==> src/rtl/mem_arbiter.sv <==
// Shared-memory arbiter between icache and dcache. The dcache is granted two-word
// blocks and a starve counter protects the icache. Optional stats counters: MEM_ARBITER_STATS_EN.
module mem_arbiter #(
    parameter int STARVE_MAX = 2
) (
    input  logic        CLK,
    input  logic        nRST,
    input  logic        iREN,
    input  logic [31:0] iaddr,
    output logic        iwait,
    output logic [31:0] iload,
    input  logic        dREN,
    input  logic        dWEN,
    input  logic [31:0] daddr,
    input  logic [31:0] dstore,
    output logic        dwait,
    output logic [31:0] dload,
    output logic        ramREN,
    output logic        ramWEN,
    output logic [31:0] ramaddr,
    output logic [31:0] ramstore,
    input  logic [31:0] ramload,
    input  logic [1:0]  ramstate
`ifdef MEM_ARBITER_STATS_EN
    ,
    output logic [31:0] icount,
    output logic [31:0] dcount
`endif
);

    localparam logic [1:0] RAM_ACCESS = 2'd2;

    typedef enum logic [1:0] {IDLE, DGRANT, IGRANT} state_t;

    state_t      r_state;
    state_t      w_nextState;
    logic        r_beat;
    logic        w_nextBeat;
    logic [1:0]  r_starve;
    logic [1:0]  w_nextStarve;
    logic        w_dReq;
    logic        w_access;
    logic        w_starved;

    assign w_dReq    = dREN | dWEN;
    assign w_access  = (ramstate == RAM_ACCESS);
    assign w_starved = (int'(r_starve) >= STARVE_MAX);

    assign iload = ramload;
    assign dload = ramload;

    always_ff @(posedge CLK or negedge nRST) begin
        if (!nRST) begin
            r_state  <= IDLE;
            r_beat   <= 1'b0;
            r_starve <= 2'd0;
        end else begin
            r_state  <= w_nextState;
            r_beat   <= w_nextBeat;
            r_starve <= w_nextStarve;
        end
    end

    // The dcache yields only when the icache is actually waiting and has been
    // passed over often enough; a stale starve count alone never blocks the dcache.
    always_comb begin
        w_nextState  = r_state;
        w_nextBeat   = r_beat;
        w_nextStarve = r_starve;
        case (r_state)
            IDLE: begin
                if (w_dReq && !(w_starved && iREN)) begin
                    w_nextState = DGRANT;
                end else if (iREN) begin
                    w_nextState  = IGRANT;
                    w_nextStarve = 2'd0;
                end
            end
            DGRANT: begin
                if (!w_dReq) begin
                    w_nextState = IDLE;
                    w_nextBeat  = 1'b0;
                end else if (w_access) begin
                    if (r_beat) begin
                        w_nextState = IDLE;
                        w_nextBeat  = 1'b0;
                        if (iREN && (r_starve != 2'b11)) begin
                            w_nextStarve = r_starve + 2'd1;
                        end
                    end else begin
                        w_nextBeat = 1'b1;
                    end
                end
            end
            IGRANT: begin
                if (!iREN || w_access) begin
                    w_nextState = IDLE;
                end
            end
            default: w_nextState = IDLE;
        endcase
    end

    // Only the owner ever sees wait low; a dropped request produces no strobe.
    always_comb begin
        ramREN   = 1'b0;
        ramWEN   = 1'b0;
        ramaddr  = 32'd0;
        ramstore = 32'd0;
        iwait    = 1'b1;
        dwait    = 1'b1;
        case (r_state)
            DGRANT: begin
                ramaddr  = daddr;
                ramstore = dstore;
                ramWEN   = dWEN;
                ramREN   = dREN & ~dWEN;
                dwait    = ~(w_access & w_dReq);
            end
            IGRANT: begin
                ramaddr = iaddr;
                ramREN  = iREN;
                iwait   = ~(w_access & iREN);
            end
            default: begin
                ramREN = 1'b0;
            end
        endcase
    end

`ifdef MEM_ARBITER_STATS_EN
    logic [31:0] r_icount;
    logic [31:0] r_dcount;

    always_ff @(posedge CLK or negedge nRST) begin
        if (!nRST) begin
            r_icount <= 32'd0;
            r_dcount <= 32'd0;
        end else begin
            if ((r_state == IGRANT) && iREN && w_access) begin
                r_icount <= r_icount + 32'd1;
            end
            if ((r_state == DGRANT) && w_dReq && w_access) begin
                r_dcount <= r_dcount + 32'd1;
            end
        end
    end

    assign icount = r_icount;
    assign dcount = r_dcount;
`endif

endmodule

==> config.mk <==
export PLATFORM = ihp-sg13g2
export DESIGN_NAME = mem_arbiter
export DESIGN_NICKNAME = d
export VERILOG_FILES = /design/src/rtl/mem_arbiter.sv
export SDC_FILE = /design/constraint.sdc
export NUM_CORES = 1
export LEC_CHECK = 0
export ABC_AREA = 1
export BUFFER_PORTS_ARGS = -buffer_cell sg13g2_buf_4
export CAP_MARGIN = 40
export CORE_ASPECT_RATIO = 1.1
export CORE_MARGIN = 20
export CORE_UTILIZATION = 29
export CTS_BUF_LIST = sg13g2_buf_8 sg13g2_buf_16
export DETAILED_ROUTE_END_ITERATION = 10
export MAX_ROUTING_LAYER = Metal4
export PLACE_DENSITY = 0.84
export SETUP_SLACK_MARGIN = 0.05
export SYNTH_ARGS = -nofsm -noshare
export SYNTH_HDL_FRONTEND = slang
export SYNTH_SLANG_ARGS = --single-unit
export TNS_END_PERCENT = 30
==> constraint.sdc <==
create_clock -name CLK -period 1 [get_ports CLK]
set_input_delay 0.2 -clock CLK [delete_from_list [all_inputs] [get_ports CLK]]
set_output_delay 0.2 -clock CLK [all_outputs]
set_load 0.02 [all_outputs]
==> ihp-sg13g2_excerpts/config.mk <==
# Some lines of ihp-sg13g2/config.mk
# A value set with ?= is a default, which the design's own settings replace.
export DONT_USE_CELLS += \
sg13g2_lgcp_1 \
sg13g2_sighold \
sg13g2_slgcp_1 \
sg13g2_dfrbp_2
export CORE_MARGIN ?= 17.5
export PLACE_DENSITY ?= 0.65
export MIN_ROUTING_LAYER    ?= Metal2
export MAX_ROUTING_LAYER    ?= Metal5
==> ihp-sg13g2_excerpts/tech.lef <==
# Some lines of ihp-sg13g2/lef/sg13g2_tech.lef
LAYER Metal1
  TYPE ROUTING ;
  DIRECTION HORIZONTAL ;
  PITCH 0.42 ;
  WIDTH 0.16 ;
END Metal1
LAYER Metal2
  TYPE ROUTING ;
  DIRECTION VERTICAL ;
  PITCH 0.48 ;
  WIDTH 0.20 ;
END Metal2
LAYER Metal3
  TYPE ROUTING ;
  DIRECTION HORIZONTAL ;
  PITCH 0.42 ;
  WIDTH 0.20 ;
END Metal3
LAYER Metal4
  TYPE ROUTING ;
  DIRECTION VERTICAL ;
  PITCH 0.48 ;
  WIDTH 0.20 ;
END Metal4
LAYER Metal5
  TYPE ROUTING ;
  DIRECTION HORIZONTAL ;
  PITCH 0.42 ;
  WIDTH 0.20 ;
END Metal5
# Some lines of ihp-sg13g2/lef/sg13g2_stdcell.lef
SITE CoreSite
  CLASS CORE ;
  SIZE 0.48 BY 3.78 ;
END CoreSite
==> ihp-sg13g2_excerpts/setRC.tcl <==
# Some lines of ihp-sg13g2/setRC.tcl
# kohm/um and pF/um, for estimates until the routed wires are extracted.
set_layer_rc -layer Metal2 -resistance 2.53519E-03 -capacitance 1.69121E-04
set_layer_rc -layer Metal3 -resistance 1.54329E-03 -capacitance 1.82832E-04
set_layer_rc -layer Metal4 -resistance 6.31424E-04 -capacitance 1.66454E-04
set_layer_rc -layer Metal5 -resistance 6.84051E-04 -capacitance 8.57431E-05
set_wire_rc -signal -resistance 2.07259E-03 -capacitance 1.73072E-04
set_wire_rc -clock -resistance 2.48603E-03 -capacitance 1.44812E-04
==> ihp-sg13g2_excerpts/cells.lib <==
/* Excerpt of the cell library that the flow read, with its values unchanged. It holds, for a
   selection of cell families, the type with the most total area after synthesis of run 1. Some
   cells of the worst setup path after layout of run 1 are included. Delay tables are given for some
   arcs of that path. Of an arc's conditions, only those that set its delay on the path are kept.
   Other cells, attributes and tables are omitted. */
/* ihp-sg13g2/lib/sg13g2_stdcell_typ_1p20V_25C.lib */
library (sg13g2_stdcell_typ_1p20V_25C) {
  delay_model : table_lookup;
  capacitive_load_unit (1,pf);
  leakage_power_unit : "1pW";
  time_unit : "1ns";
  voltage_unit : "1V";
  nom_temperature : 25;
  nom_voltage : 1.2;
  operating_conditions (sg13g2_stdcell_typ_1p20V_25C) {
    process : 1;
    temperature : 25;
    voltage : 1.2;
  }
  lu_table_template (TIMING_DELAY_7x7ds1) {
    variable_1 : input_net_transition;
    variable_2 : total_output_net_capacitance;
  }
  cell (sg13g2_buf_1) {
    area : 7.2576;
    cell_leakage_power : 110.317;
    pin (X) {
      direction : "output";
      function : "A";
    }
    pin (A) {
      direction : "input";
      capacitance : 0.00226339;
    }
  }
  cell (sg13g2_buf_4) {
    area : 14.5152;
    pin (X) {
      direction : "output";
      function : "A";
      timing () {
        related_pin : "A";
        timing_sense : positive_unate;
        timing_type : combinational;
        cell_rise (TIMING_DELAY_7x7ds1) {
          index_1 ("0.0186, 0.0966, 0.174, 0.3294, 0.6408, 1.263, 2.5074");
          index_2 ("0.001, 0.0936, 0.156, 0.2592, 0.432, 0.72, 1.2");
          values ( \
            "0.0708627, 0.146472, 0.190494, 0.262318, 0.382614, 0.582578, 0.915767", \
            "0.112562, 0.189354, 0.233147, 0.305124, 0.425221, 0.625319, 0.958699", \
            "0.142069, 0.221334, 0.264958, 0.336668, 0.456993, 0.657009, 0.989728", \
            "0.186016, 0.270647, 0.313167, 0.384914, 0.504516, 0.704125, 1.03711", \
            "0.250398, 0.343617, 0.387176, 0.458528, 0.576566, 0.774763, 1.10751", \
            "0.343592, 0.452729, 0.497676, 0.567669, 0.685707, 0.882699, 1.21466", \
            "0.476174, 0.609273, 0.659483, 0.731131, 0.84833, 1.04444, 1.3752" \
          );
        }
      }
    }
    pin (A) {
      direction : "input";
      capacitance : 0.00370215;
    }
  }
  cell (sg13g2_dfrbpq_1) {
    area : 48.9888;
    cell_leakage_power : 510.516;
    pin (Q) {
      direction : "output";
      function : "IQ";
    }
    pin (CLK) {
      direction : "input";
      capacitance : 0.00276968;
    }
    pin (D) {
      direction : "input";
      capacitance : 0.00141962;
    }
    pin (RESET_B) {
      direction : "input";
      capacitance : 0.00508666;
    }
    ff (IQ,IQN) {
      clear : "RESET_B'";
      clocked_on : "CLK";
      next_state : "D";
    }
  }
  cell (sg13g2_dfrbpq_2) {
    area : 50.8032;
    pin (Q) {
      direction : "output";
      function : "IQ";
      timing () {
        related_pin : "CLK";
        timing_sense : non_unate;
        timing_type : rising_edge;
        cell_rise (TIMING_DELAY_7x7ds1) {
          index_1 ("0.0186, 0.0966, 0.174, 0.3294, 0.6408, 1.263, 2.5074");
          index_2 ("0.001, 0.0468, 0.078, 0.1296, 0.216, 0.36, 0.6");
          values ( \
            "0.167479, 0.239245, 0.282804, 0.354412, 0.474129, 0.673521, 1.006", \
            "0.205028, 0.276785, 0.320311, 0.392013, 0.511729, 0.711206, 1.04357", \
            "0.230715, 0.302456, 0.345941, 0.417511, 0.537241, 0.736556, 1.0695", \
            "0.269105, 0.340814, 0.384362, 0.455974, 0.575667, 0.774967, 1.10725", \
            "0.3243, 0.396061, 0.439583, 0.511148, 0.630938, 0.830225, 1.16242", \
            "0.400433, 0.47233, 0.515871, 0.587529, 0.707205, 0.906748, 1.23883", \
            "0.502744, 0.575123, 0.618683, 0.690349, 0.810033, 1.00941, 1.34157" \
          );
        }
      }
    }
    pin (CLK) {
      direction : "input";
      capacitance : 0.00277906;
    }
    pin (D) {
      direction : "input";
      capacitance : 0.00142328;
    }
    pin (RESET_B) {
      direction : "input";
      capacitance : 0.00513072;
    }
    ff (IQ,IQN) {
      clear : "RESET_B'";
      clocked_on : "CLK";
      next_state : "D";
    }
  }
  cell (sg13g2_nand2_1) {
    area : 7.2576;
    cell_leakage_power : 81.2456;
    pin (Y) {
      direction : "output";
      function : "!(A*B)";
    }
    pin (A) {
      direction : "input";
      capacitance : 0.00288593;
    }
    pin (B) {
      direction : "input";
      capacitance : 0.00297812;
    }
  }
  cell (sg13g2_nor2b_1) {
    area : 9.072;
    cell_leakage_power : 130.258;
    pin (Y) {
      direction : "output";
      function : "!(A+!B_N)";
    }
    pin (A) {
      direction : "input";
      capacitance : 0.00292348;
    }
    pin (B_N) {
      direction : "input";
      capacitance : 0.00226593;
    }
  }
  cell (sg13g2_o21ai_1) {
    area : 9.072;
    cell_leakage_power : 126.64;
    pin (Y) {
      direction : "output";
      function : "!((A1+A2)*B1)";
      timing () {
        related_pin : "B1";
        timing_sense : negative_unate;
        timing_type : combinational;
        when : "(!A1 * A2)";
        cell_rise (TIMING_DELAY_7x7ds1) {
          index_1 ("0.0186, 0.0966, 0.174, 0.3294, 0.6408, 1.263, 2.5074");
          index_2 ("0.001, 0.0234, 0.039, 0.0648, 0.108, 0.18, 0.3");
          values ( \
            "0.0262113, 0.103863, 0.156151, 0.242507, 0.386914, 0.627693, 1.0289", \
            "0.049992, 0.147256, 0.200681, 0.287231, 0.43188, 0.672791, 1.0747", \
            "0.0625123, 0.18345, 0.241251, 0.329751, 0.474512, 0.715363, 1.11694", \
            "0.0802571, 0.241576, 0.311932, 0.411152, 0.56194, 0.803997, 1.20556", \
            "0.103777, 0.328262, 0.421662, 0.547293, 0.722422, 0.979961, 1.38616", \
            "0.13537, 0.446501, 0.576663, 0.744918, 0.972709, 1.28196, 1.72688", \
            "0.176977, 0.604649, 0.788552, 1.02673, 1.33513, 1.7471, 2.29607" \
          );
        }
      }
    }
    pin (A1) {
      direction : "input";
      capacitance : 0.00337155;
    }
    pin (A2) {
      direction : "input";
      capacitance : 0.0033406;
    }
    pin (B1) {
      direction : "input";
      capacitance : 0.00320963;
    }
  }
}
# The excerpt's cells in the synthesized netlist of run 1
[synth_cells_by_type]
columns = ["lib_cell", "n", "area_um2"]
rows = [
  ["buf_1", 70, 508.0],
  ["nand2_1", 51, 370.1],
  ["nor2b_1", 33, 299.4],
  ["o21ai_1", 33, 299.4],
  ["dfrbpq_1", 5, 244.9],
  ["types not in the excerpt (11)", 71, 486.2],
  ["all cells", 263, 2208.1],
]

# Cell delays on the worst setup path of the routed design of run 1
# Loads are pin plus wire capacitance. Wire resistance can move a delay away from a plain table lookup.
[layout_path_start]
path_kind = "reg-to-output"
launch_clock_arrival_ns = 0.1185
[layout_arcs]
columns = ["lib_cell", "arc", "edges", "input_wire_delay_ns", "in_slew_ns", "load_cap_pF", "cell_delay_ns"]
rows = [
  ["dfrbpq_2", "CLK->Q", "rise->rise", 0.0000, 0.0196, 0.0161, 0.1915],
  ["inv_4", "A->Y", "rise->fall", 0.0001, 0.0455, 0.0136, 0.0307],
  ["nor2_2", "B->Y", "fall->rise", 0.0001, 0.0205, 0.0289, 0.1161],
  ["buf_8", "A->X", "rise->rise", 0.0002, 0.1330, 0.0480, 0.1238],
  ["buf_16", "A->X", "rise->rise", 0.0011, 0.0403, 0.0596, 0.0778],
  ["nand2_2", "A->Y", "rise->fall", 0.0008, 0.0288, 0.0037, 0.0365],
  ["o21ai_1", "B1->Y", "fall->rise", 0.0000, 0.0254, 0.0066, 0.0480],
  ["buf_4", "A->X", "rise->rise", 0.0001, 0.1031, 0.0294, 0.1383],
]
[layout_path_end]
arrival_ns = 0.8843
required_ns = 0.8000
slack_ns = -0.0843

==> results of run 1 <==
## power by group through the flow
stage	Sequential, µW	Clock (µW)	Combinational (µW)
floorplan	433	0	1520
global placement	443	0	3080
detailed placement	447	0	3120
CTS	453	293	3360
global route	465	302	3730
finish	455	290	3500
## sequential cells by signal, summed over array words and instances, names as in the netlist
register  flops
r_starve      2
r_state       2
r_beat        1
## logic make-up (layout without fill, tap and decap cells)
family | count (synthesis) | count (layout) | share of synthesized area, %
buffers and inverters | 119 | 245 | 35.99
and+or+nand+nor | 104 | 104 | 38.29
AOI/OAI and AO/OA | 35 | 35 | 14.62
DFF | 5 | 5 | 11.09
## Yosys cell counts, drive strengths merged
master	n
buf	75
inv	44
a21o	1
nand2b	1
nor2b	33
nand3b	1
nor2	9
o21ai	33
nor3	2
nand3	7
nand2	51
a22oi	1
dfrbpq	5
## metal layers
metal   global-route usage (%)  wire length [µm]
Metal5                       -                 0
Metal4                  0.4362                95
Metal3                   15.42              5509
Metal2                   17.51              4631
## stage by stage
| stage | setup slack, ns | util, % | cell area (µm²) |
|---|---|---|---|
| floorplan | 0.06696 | - | 2208 |
| global placement | 0.01752 | 60.34 | 4356 |
| detailed placement | -0.03391 | 60.34 | 4356 |
| CTS | -0.09044 | 64.24 | 4638 |
| global route | -0.1382 | 65.80 | 4750 |
| finish | -0.08432 | 65.80 | 4750 |
## area by class of cell
class | instances | area [µm²] | share of cell area [%]
Timing Repair Buffer | 197 | 2896 | 60.96
Inverter | 44 | 244.9 | 5.157
Clock buffer | 3 | 70.76 | 1.490
Sequential cell | 5 | 248.6 | 5.233
Clock inverter | 1 | 5.443 | 0.1146
Multi-Input combinational cell | 139 | 1285 | 27.04
## final timing paths
| path | start | endpoint | slack, ns | cells past startpoint |
|---|---|---|---|---|
| worst min-delay path | nRST | r_starve[1] | 0.28 | 1 |
| worst max register to register | r_state[1] | r_state[0] | 0.05 | 10 |
| worst min register to register | r_starve[0] | r_starve[0] | 0.31 | 2 |
| worst max-delay path | r_state[1] | ramaddr[18] | -0.08 | 7 |
| min in group CLK | iREN | r_state[1] | 0.29 | 3 |
| max in group asynchronous | nRST | r_beat | 0.70 | 1 |
## worst max-delay path, stage by stage, from the launching register on
cell and delay, ns:
dfrbpq_2 0.19, inv_4 0.03, nor2_2 0.12, buf_8 0.12, buf_16 0.08, nand2_2 0.04, o21ai_1 0.05, buf_4 0.14
## timing repair
item | 4_1_cts | 5_1_grt
cloned | 0 | 0
pin swaps | 4 | 5
gates resized for setup | 37 | 20
endpoints found under the setup margin | 68 | 69
setup buffers | 4 | 4
==> summary by stage, run 1 <==
Outcome
The flow ran to the end, but the final reports show violations. The checks that failed: setup timing.

Timing
The achievable clock frequency is between 900 and 1000 MHz. Hold is met by about 0.28 ns. The routed design could run at a clock period as short as between 1 and 1.5 ns. The transition time at the pin with the least slew margin is ~0.13 ns. The max-fanout violation count came to 0.

In the final timing run, aggregate negative setup slack is -2.366 ns. Setup repair after global routing could not meet its margin everywhere. The clock skew after layout is approximately 0.00032 ns. The setup violation total in the final timing report is between 40 and 50. The number of max-slew violations in the final report is 0.

The final-report hold violation count is 0. In this run the tightest slew margin relative to its limit is 94.63%. In the post-route analysis, the smallest setup slack over all paths is -0.08432 ns. The final critical path takes up 108.4% of the cycle.

Layout
Relative to the synthesized area, the layout overhead comes to 115.1%. The filler cells instantiated in the layout total ~400. Of the cells placed in the final design, the portion with a size suffix greater than 1 is 58.87%. The final standard cell count with taps included and fillers excluded is just under 400. The final net count is approximately 530. Leaving out fill and tap cells, the most frequent cell in the layout is buf_4.

The library cells used most frequently in the layout, excluding fill and tap cells, are 173 x buf_4, 44 x inv_1, 33 x o21ai_1. The antenna diode count is 0.

Synth
The cell type contributing the most total cell area after synthesis is buf_1. The mapped cell area is roughly 0.0022 mm². The sequential fraction of the synthesis area is 11.09%.

After synthesis, the largest area contributor takes up a little under a quarter of total cell area. Counting every net in the synthesized netlist gives between 300 and 400. By area the synthesized netlist is led by buf_1 23%, nand2_1 17%, nor2b_1 14%.

The average footprint of a synthesized cell is ~8.4 µm². The count of distinct cell types in the synthesized netlist is 16. The total of flip-flops plus latches after synthesis is 5. Synthesis produced a netlist whose cell count is between 200 and 300. For this run, the number of Yosys warnings is 1.

Floorplanning
The region available for standard cell placement spans 0.007220 mm². The full die area is roughly 0.016 mm². The design received a total of 0 well taps at floorplan. The width of the die is roughly 120 µm. The initial utilization of the core area, before any placement, comes to 30.59%.

Pin placement for this block handled roughly 270 I/O pins. The height of the die is around 130 µm. The cell row count is 23.

Placed design
At the end of routability-driven placement, the weighted congestion stood at 0.8215. Counting tap cells, the placed design contains a total of 377 instances. The wire-length estimate of the detail-placed layout is 9.127 mm. The number of port buffers is 170.

Pwr
The final total power is ~4200 µW. The power per cell area is ~890 mW/mm². Combinational cells account for 82.5% of the total power. The sequential group share of total power is a little over a tenth. Across the VDD grid, the largest voltage drop is between 10 and 15 mV. Of the total power, the clock network draws 6.8%. Summed over all nets, the switching power comes to roughly 1800 µW. Net switching is a little over two fifths of the power.

The leakage power summed over all cells is 0.2071 µW. The internal cell power is around 2400 µW.

Drt
In the routed layout, each cell is associated on average with a via count of approximately 4.6. For this run, the detailed router's first-pass iteration total came to 4. The count of unresolved DRC violations after routing is 0. In this run the remaining antenna-violating nets after routing total 0. The routed length per placed instance is around 26 µm. The detailed-route via count is 1777. The first-iteration detailed-routing DRC count is 74. The sum of routed wire length over all layers is 10.24 mm.

GRT
The total congestion overflow is 0. The maximum number of pins on one net before global-route repair is 9. Global routing used between 10% and 20% of the available tracks. The number of global-route vias before repair is around 1900. The first global-routing pass estimated between 10 and 15 mm of wire. The number of antenna violations at the first check in global routing is 0.

Setup path
The worst setup path is captured at an output port. The critical path required time is ~0.8 ns. The worst setup path is launched from a flip-flop. The critical path is of the flip-flop to output port type. Data on the critical path arrives at its endpoint at 0.88 ns.

The worst-path maximum fanout is 8.

Clock network
The number of sinks on the clock net is 5. In this run, post-CTS hold repair placed 0 buffers. The insertion delay to the later sink of the worst-skew pair is around 0.12 ns. Clock-pin slew was measured on the worst setup and hold paths at 0.02 ns.

The number of buffers created by CTS is 3. The clock root buffer master is buf_8. The CTS tree is done. The maximum clock path buffer count is 2. In this run the number of H-tree levels came out at 1.

Hold path
The class of the tightest hold or removal check is input pin to async pin.

Run
The max capacitance violation total is 0.
Power figures use the tool's default switching activity.
==> run 2, diff against run 1 <==
--- a/config.mk
+++ b/config.mk
@@ -16,6 +16,7 @@
 export MAX_ROUTING_LAYER = Metal4
 export PLACE_DENSITY = 0.84
 export SETUP_SLACK_MARGIN = 0.05
+export SKIP_LAST_GASP = 1
 export SYNTH_ARGS = -nofsm -noshare
 export SYNTH_HDL_FRONTEND = slang
 export SYNTH_SLANG_ARGS = --single-unit
==> run 2 against run 1 <==
Against the previous run:
- the run still ends with setup timing unresolved
- core utilization is 1.9 points lower
- clock power hardly changed
- register-to-register slack better by 0.03 ns
- fmax hardly changed
- worst setup slack hardly changed
- count of clock-buffer cells in the layout stayed put
- global-route usage is 0.16 points lower
==> summary by stage, run 2 (synthesis gave the netlist of run 1 again) <==
Timing
The final-report hold violation count is 0. The relative max-transition margin is between 90% and 100%. The max-fanout violation count is 0.

The setup violation total in the final timing report is between 40 and 50. The final hold slack is roughly 0.28 ns. The transition time at the pin with the least slew margin is 0.1368 ns.

The worst setup margin is -0.08456 ns. Across the routed clock network, the largest skew measured is 0.0003665 ns. The achievable clock frequency is roughly 920 MHz. For the final routed database, the setup TNS stands at -2.030 ns.

The number of max-slew violations in the final report came to 0. Counting I/O delays and the setup requirement, the final critical path takes 1.085 ns. Setup repair after global routing could not meet its margin everywhere.

After layout, the worst path uses 108.5% of the clock period.

Placed design
The last weighted congestion value of the routability-driven placer is ~0.82. The post-detailed-placement cell area is 0.004356 mm². The number of port buffers is 170. The HPWL after detailed placement is 9.127 mm. The cell total after placement is 377.

Layout
The top cell types in the final layout, fill and taps aside, are 176 x buf_4, 44 x inv_1, 34 x nand2_1. The area of the multi-input gates is roughly 0.0012 mm². After filler insertion, the fill cell instance count of the layout stands at 422. Once layout is complete, the cells apart from fillers number between 300 and 400. Summing all non-filler instances in the final layout gives an area of between 0.004 and 0.005 mm².

The most common library cell in the layout ignoring fill and taps is buf_4. The share of the core filled with cells is a little under two thirds. The storage element area is between 200 and 250 µm². In the final layout, the registers with the most flip-flops are r_starve: 2 flops, r_state: 2 flops, r_beat: 1 flops.

The area growth from synthesis to final layout is 108.9%. The layout cell share with drive strength beyond 1 is 55.32%. The final layout contains approximately 520 nets. The antenna diode count is 0.

Setup path
STA classifies the critical path startpoint as a flip-flop. The worst setup path is captured at an output port. In this run the worst path has a maximum fanout of 8.

The type of the worst setup path is flip-flop to output port. At the worst endpoint, the required time is 0.80 ns. Data on the critical path arrives at its endpoint at around 0.88 ns.

Clock network
The later pin in the worst-skew pair is clocked with a latency of between 0.1 and 0.15 ns. The clock passes through at most 2 buffers. TritonCTS built the clock tree. The root buffer cell chosen for the clock tree is buf_8. Buffers inserted during clock tree synthesis total 3. The number of sinks on the clock net is 5. In this run the number of H-tree levels came out at 1.

Buffers inserted to repair hold after CTS numbered 0. After clock tree synthesis, the clock-pin slew on the worst setup and hold paths is approximately 0.02 ns.

Drt
For this block, the routed nets add up to roughly 10 mm of wire. The routed length per placed instance is 25.96 µm. The length of routed Metal3 wiring is between 5 and 6 mm. The post-route antenna net violation count is 0. Using the TritonRoute via totals, the vias-per-cell ratio works out to approximately 4.6.

The final route contains approximately 1800 vias. In the final routing, the length of wire on Metal2 measures 4.383 mm. For this run, design rule violations remaining after detail routing come to 0. The detailed router finished its first iteration with just under 50 violations. The detailed-routed wire length on Metal4 is approximately 140 µm.

The first detailed-routing pass took 4 iterations.

Pwr
For this design the static power due to leakage is 0.2106 µW. Power spread over the standard cell area amounts to between 800 and 900 mW/mm². The maximum vdd ir drop is just over 8 mV. The clock network fraction of design power is a little over 7%.

The sequential group share of total power is 11.3%. The switching share of total power is a little over two fifths. The share of power burned in combinational logic is between 80% and 90%.

In this run the power spent charging and discharging nets is ~1800 µW. The internal cell power is roughly 2300 µW.

Floorplanning
In this run the vertical extent of the chip is 131.5 µm. The number of top-level pins is about 270. The cell row count is 23.

The die covers 0.01620 mm². For this configuration, the core starts out at a cell density of a little under a third. Tap insertion was completed with 0 tapcells. The core region is around 0.0072 mm². In this run the horizontal extent of the chip is ~120 µm.

Outcome
The final reports fail on setup timing. The run finished, with violations left.

GRT
The number of global-route vias before repair is ~1800. The total congestion overflow is 0. The maximum number of pins on one net before global-route repair is 9. Global routing used 11.41% of the available tracks across all layers. The first-pass GRT wire length is 14.24 mm. The number of antenna violations at the first check in global routing is 0.

Hold path
In this run the worst hold path is classified as input pin to async pin.

Run
Max-cap violations in this run came to 0.
-- run 2: changes by cell type in the layout (fill, tap and decap cells not counted), moves of 3 or more --
cell / previous run / this run
nor2b_1: 24 / 31
buf_8: 13 / 8
nor2b_2: 9 / 2
buf_4: 173 / 176
nand2_1: 29 / 34
nand2_2: 22 / 17
-- run 2: power groups by stage --
| stage | Clock [µW] | Combinational (µW) | Sequential (µW) |
|---|---|---|---|
| 2_1_floorplan | 0 | 1520 | 433 |
| 5_1_grt | 302 | 3510 | 465 |
| 6_report | 290 | 3290 | 455 |
| 3_3_place_gp | 0 | 3080 | 443 |
| 3_5_place_dp | 0 | 3120 | 447 |
| 4_1_cts | 293 | 3290 | 453 |
-- run 2: routing by layer --
metal | vias up | share of wire, % | track usage, %
Metal1 | 970 | - | -
Metal2 | 751 | 44 | 17.16
Metal3 | 33 | 55 | 15.29
Metal4 | 0 | 1.4 | 0.4362
Metal5 | - | 0 | -
-- run 2: worst paths after layout --
path / startpoint / to / slack [ns] / cells after the start
worst min register to register: r_beat / r_beat / 0.31 / 2
worst min-delay path: nRST / r_starve[0] / 0.28 / 1
max in group asynchronous: nRST / r_beat / 0.70 / 1
worst max-delay path: r_state[1] / ramaddr[18] / -0.08 / 7
min in group CLK: iREN / r_state[1] / 0.29 / 3
worst max register to register: r_state[1] / r_state[0] / 0.08 / 9
-- run 2: worst max-delay path, cell delays in order, from the launching register on --
cell      delay [ns]
dfrbpq_2        0.19
inv_4           0.03
nor2_2          0.12
buf_8           0.12
buf_16          0.08
nand2_2         0.04
o21ai_1         0.05
buf_4           0.14
-- run 2: what timing repair did --
action                     in CTS  in global routing
setup buffers                   4                  1
setup endpoints to repair      68                 69
pin swaps                       1                  2
gates resized for setup        25                  9
-- run 2: cell type report --
class	instances	share of cell area, %
Sequential cell	5	5.389
Timing Repair Buffer	193	60.82
Multi-Input combinational cell	139	26.83
Clock buffer	3	1.534
Clock inverter	1	0.1180
Inverter	44	5.311
-- run 2: metrics by stage --
step                      setup WS, ns  power (µW)
after floorplan                0.06696        1956
after global placement         0.01752        3521
after detailed placement      -0.03391        3569
after CTS                     -0.09044        4034
after global routing           -0.1410        4282
final                         -0.08456        4035
==> run 3, diff against run 2 <==
--- a/config.mk
+++ b/config.mk
@@ -8,7 +8,7 @@
 export ABC_AREA = 1
 export BUFFER_PORTS_ARGS = -buffer_cell sg13g2_buf_4
 export CAP_MARGIN = 40
-export CORE_ASPECT_RATIO = 1.1
+export CORE_ASPECT_RATIO = 1.5
 export CORE_MARGIN = 20
 export CORE_UTILIZATION = 29
 export CTS_BUF_LIST = sg13g2_buf_8 sg13g2_buf_16
==> run 3 against run 2 <==
Against the previous run:
- the flow still finishes with violations (setup timing)
- critical path depth stayed put
- fmax is 1.1% lower
- global-route usage is 0.078 points higher
- die area is 0.84% higher
- cell count is 1.0% higher
- register-to-register slack worse by 0.04 ns
==> summary by stage, run 3 (synthesis gave the netlist of run 1 again) <==
Outcome
The flow ran to the end, but the final reports show violations. The checks that failed: setup timing.

Pwr
In this run the power density over the cells is ~890 mW/mm². The clock network fraction of design power is around 7%. The share of power burned in combinational logic is between 80% and 90%. Cell internal power was estimated by the tool at roughly 2400 µW.

Registers are responsible for between 10 and 15% of the overall power. The leakage power summed over all cells is between 0.2 and 0.25 µW. The total net switching power is 1811 µW. Power comes to around 4200 µW. Across the VDD grid, the largest voltage drop is 15.74 mV. Of the total power, the share spent switching nets is 42.98%.

Drt
After detailed routing, the number of remaining DRC violations is 0. After the first detailed-routing iteration, the DRC count stood at 58. The number of search-and-repair iterations in the first detailed-routing pass is 4. The detailed-route via count is roughly 1800. The post-route antenna net violation count is 0. After detailed routing, the average wire length per cell comes to about 26 µm.

After detailed routing, the total wire length is 10.29 mm. In the routed layout, each cell is associated on average with a via count of 4.596.

GRT
The first global-routing pass estimated around 14 mm of wire. For this run the aggregate overflow at the end of global routing stands at 0. The number of antenna violations at the first check in global routing is 0. The number of global-route vias before repair came to around 1800. The maximum number of pins on one net before global-route repair is 9. Global routing used a little under an eighth of the available tracks across all layers.

Layout
The largest registers in the layout are r_starve: 2 flops, r_state: 2 flops, r_beat: 1 flops. Leaving out fill and tap cells, the most frequent cell in the layout is buf_4. The repair_antennas step left the layout with diodes totalling 0. The final layout contains roughly 530 nets. The final standard cell count with taps included and fillers excluded is 389. The area growth from synthesis to final layout is 114.1%. Cells fill between 60% and 70% of the core in the end. The final standard cell area without fillers is roughly 0.0047 mm².

The layout cell share with drive strength beyond 1 is between 50% and 60%. The top cell types in the final layout, fill and taps aside, are 177 x buf_4, 44 x inv_1, 33 x nor2b_1, 33 x o21ai_1, 31 x nand2_1.

Timing
The final critical path time including I/O delays and setup is approximately 1.1 ns. The worst setup margin is -0.09617 ns. Setup violations remaining at the end of the flow were counted as between 50 and 60. Of the available clock period, the critical path in the final layout requires 109.6%. The achievable clock frequency is between 900 and 1000 MHz. The max-fanout violation count is 0. The final-report hold violation count is 0. The relative max-transition margin is 93.81%. The number of max-slew violations in the final report is 0. The transition time at the pin with the least slew margin is 0.1552 ns. Setup repair after global routing could not meet its margin everywhere. The clock skew after layout is around 0.0010 ns.

Clock network
The later pin in the worst-skew pair is clocked with a latency of between 0.1 and 0.15 ns. The number of sinks on the clock net is 5. The clock-pin transition on the worst setup and hold timing paths is approximately 0.020 ns. The maximum clock path buffer count is 2. The number of hold-repair buffers added at the cts stage is 0. The number of buffers created by CTS is 3. The CTS tree is done. The clock root buffer master is buf_8. The H-tree depth is 1.

Placed design
The number of port buffers is between 150 and 200. The last weighted congestion value of the routability-driven placer is 0.7737. The post-detailed-placement cell area is between 0.004 and 0.005 mm². In this run, placement finished with an instance count of 379. OpenSTA, run right after detailed placement, puts the worst setup slack at between 0.009 and 0.01 ns. Detailed placement finished with a half-perimeter wire length of about 9.2 mm.

Floorplanning
The cell row count is 27. The area of the core is 0.007250 mm². The full die area is 0.01634 mm². The width of the die is approximately 110 µm. The height of the die is ~150 µm.

The initial cell density of the core is between 30 and 40%. The number of top-level pins is around 270. The flow inserted 0 tap cells.

Setup path
STA puts the critical path data required time at around 0.80 ns. The category of the worst setup path launch point is a flip-flop. The worst-path maximum fanout is 8.

The depth of the worst register-to-register path is 9. For the worst setup path, the data arrival time is 0.90 ns. The end of the critical path is ramaddr[0]. STA classifies the critical path endpoint as an output port.

The launch point of the worst reg-to-reg path is r_state[1]. In this run the register-to-register setup slack is ~0.040 ns. The capture instance of the worst register-to-register path is r_state[0]. The type of the worst setup path is flip-flop to output port.

The source of the critical timing path is r_state[1].

Run
Max-cap violations in this run came to 0.

Hold path
The min-delay analysis places its worst path in the category input pin to async pin.
==> run 3: final cells by class <==
| class | instances | area [µm²] |
|---|---|---|
| multi-input combinational | 139 | 1248 |
| inverter | 44 | 241.3 |
| clock buffer | 3 | 70.76 |
| timing repair buffer | 197 | 2916 |
| fill | 387 | 2522 |
| clock inverter | 1 | 5.443 |
| sequential | 5 | 246.8 |
==> run 3: how the worst min path moves through the flow <==
stage / from / to / slack, ns / cells after the start
floorplan: r_beat / r_beat / 0.28 / 2
global placement: r_state[0] / r_state[0] / 0.31 / 2
finish: nRST / r_starve[1] / 0.28 / 1
CTS: nRST / r_starve[1] / 0.28 / 1
global route: nRST / r_starve[1] / 0.28 / 1
detailed placement: r_starve[0] / r_starve[0] / 0.32 / 2
==> run 3: worst max-delay path, stage by stage, from the launching register on <==
cell and delay (ns):
dfrbpq_1 0.18, inv_2 0.04, nor2_2 0.11, buf_2 0.12, buf_8 0.08, nand2_2 0.05, o21ai_1 0.06, buf_4 0.14
==> run 3: routing by layer <==
| metal | global-route usage (%) | wire, µm | up-vias |
|---|---|---|---|
| Metal2 | 19.98 | 5190 | 755 |
| Metal3 | 13.25 | 4859 | 56 |
| Metal4 | 0.6472 | 235 | 0 |
| Metal1 | - | - | 977 |
| Metal5 | - | 0 | - |
==> run 3: what timing repair did <==
| action | 4_1_cts | 5_1_grt |
|---|---|---|
| pin swaps | 4 | 2 |
| endpoints found under the setup margin | 70 | 72 |
| gates resized for setup | 18 | 20 |
| setup buffers | 4 | 3 |
==> run 3: through the flow <==
stage / hold slack (ns) / TNS, ns
6_report: 0.2782 / -2.310
5_1_grt: 0.2768 / -5.996
4_1_cts: 0.2751 / -2.869
3_5_place_dp: 0.3165 / 0
3_3_place_gp: 0.3131 / 0
2_1_floorplan: 0.2795 / 0
==> run 3: power groups by stage <==
stage	combinational (µW)	sequential (µW)	clock [µW]
final	3470	454	294
after floorplan	1520	433	0
after global routing	3690	461	305
after detailed placement	3160	451	0
after CTS	3380	455	298
after global placement	3100	448	0
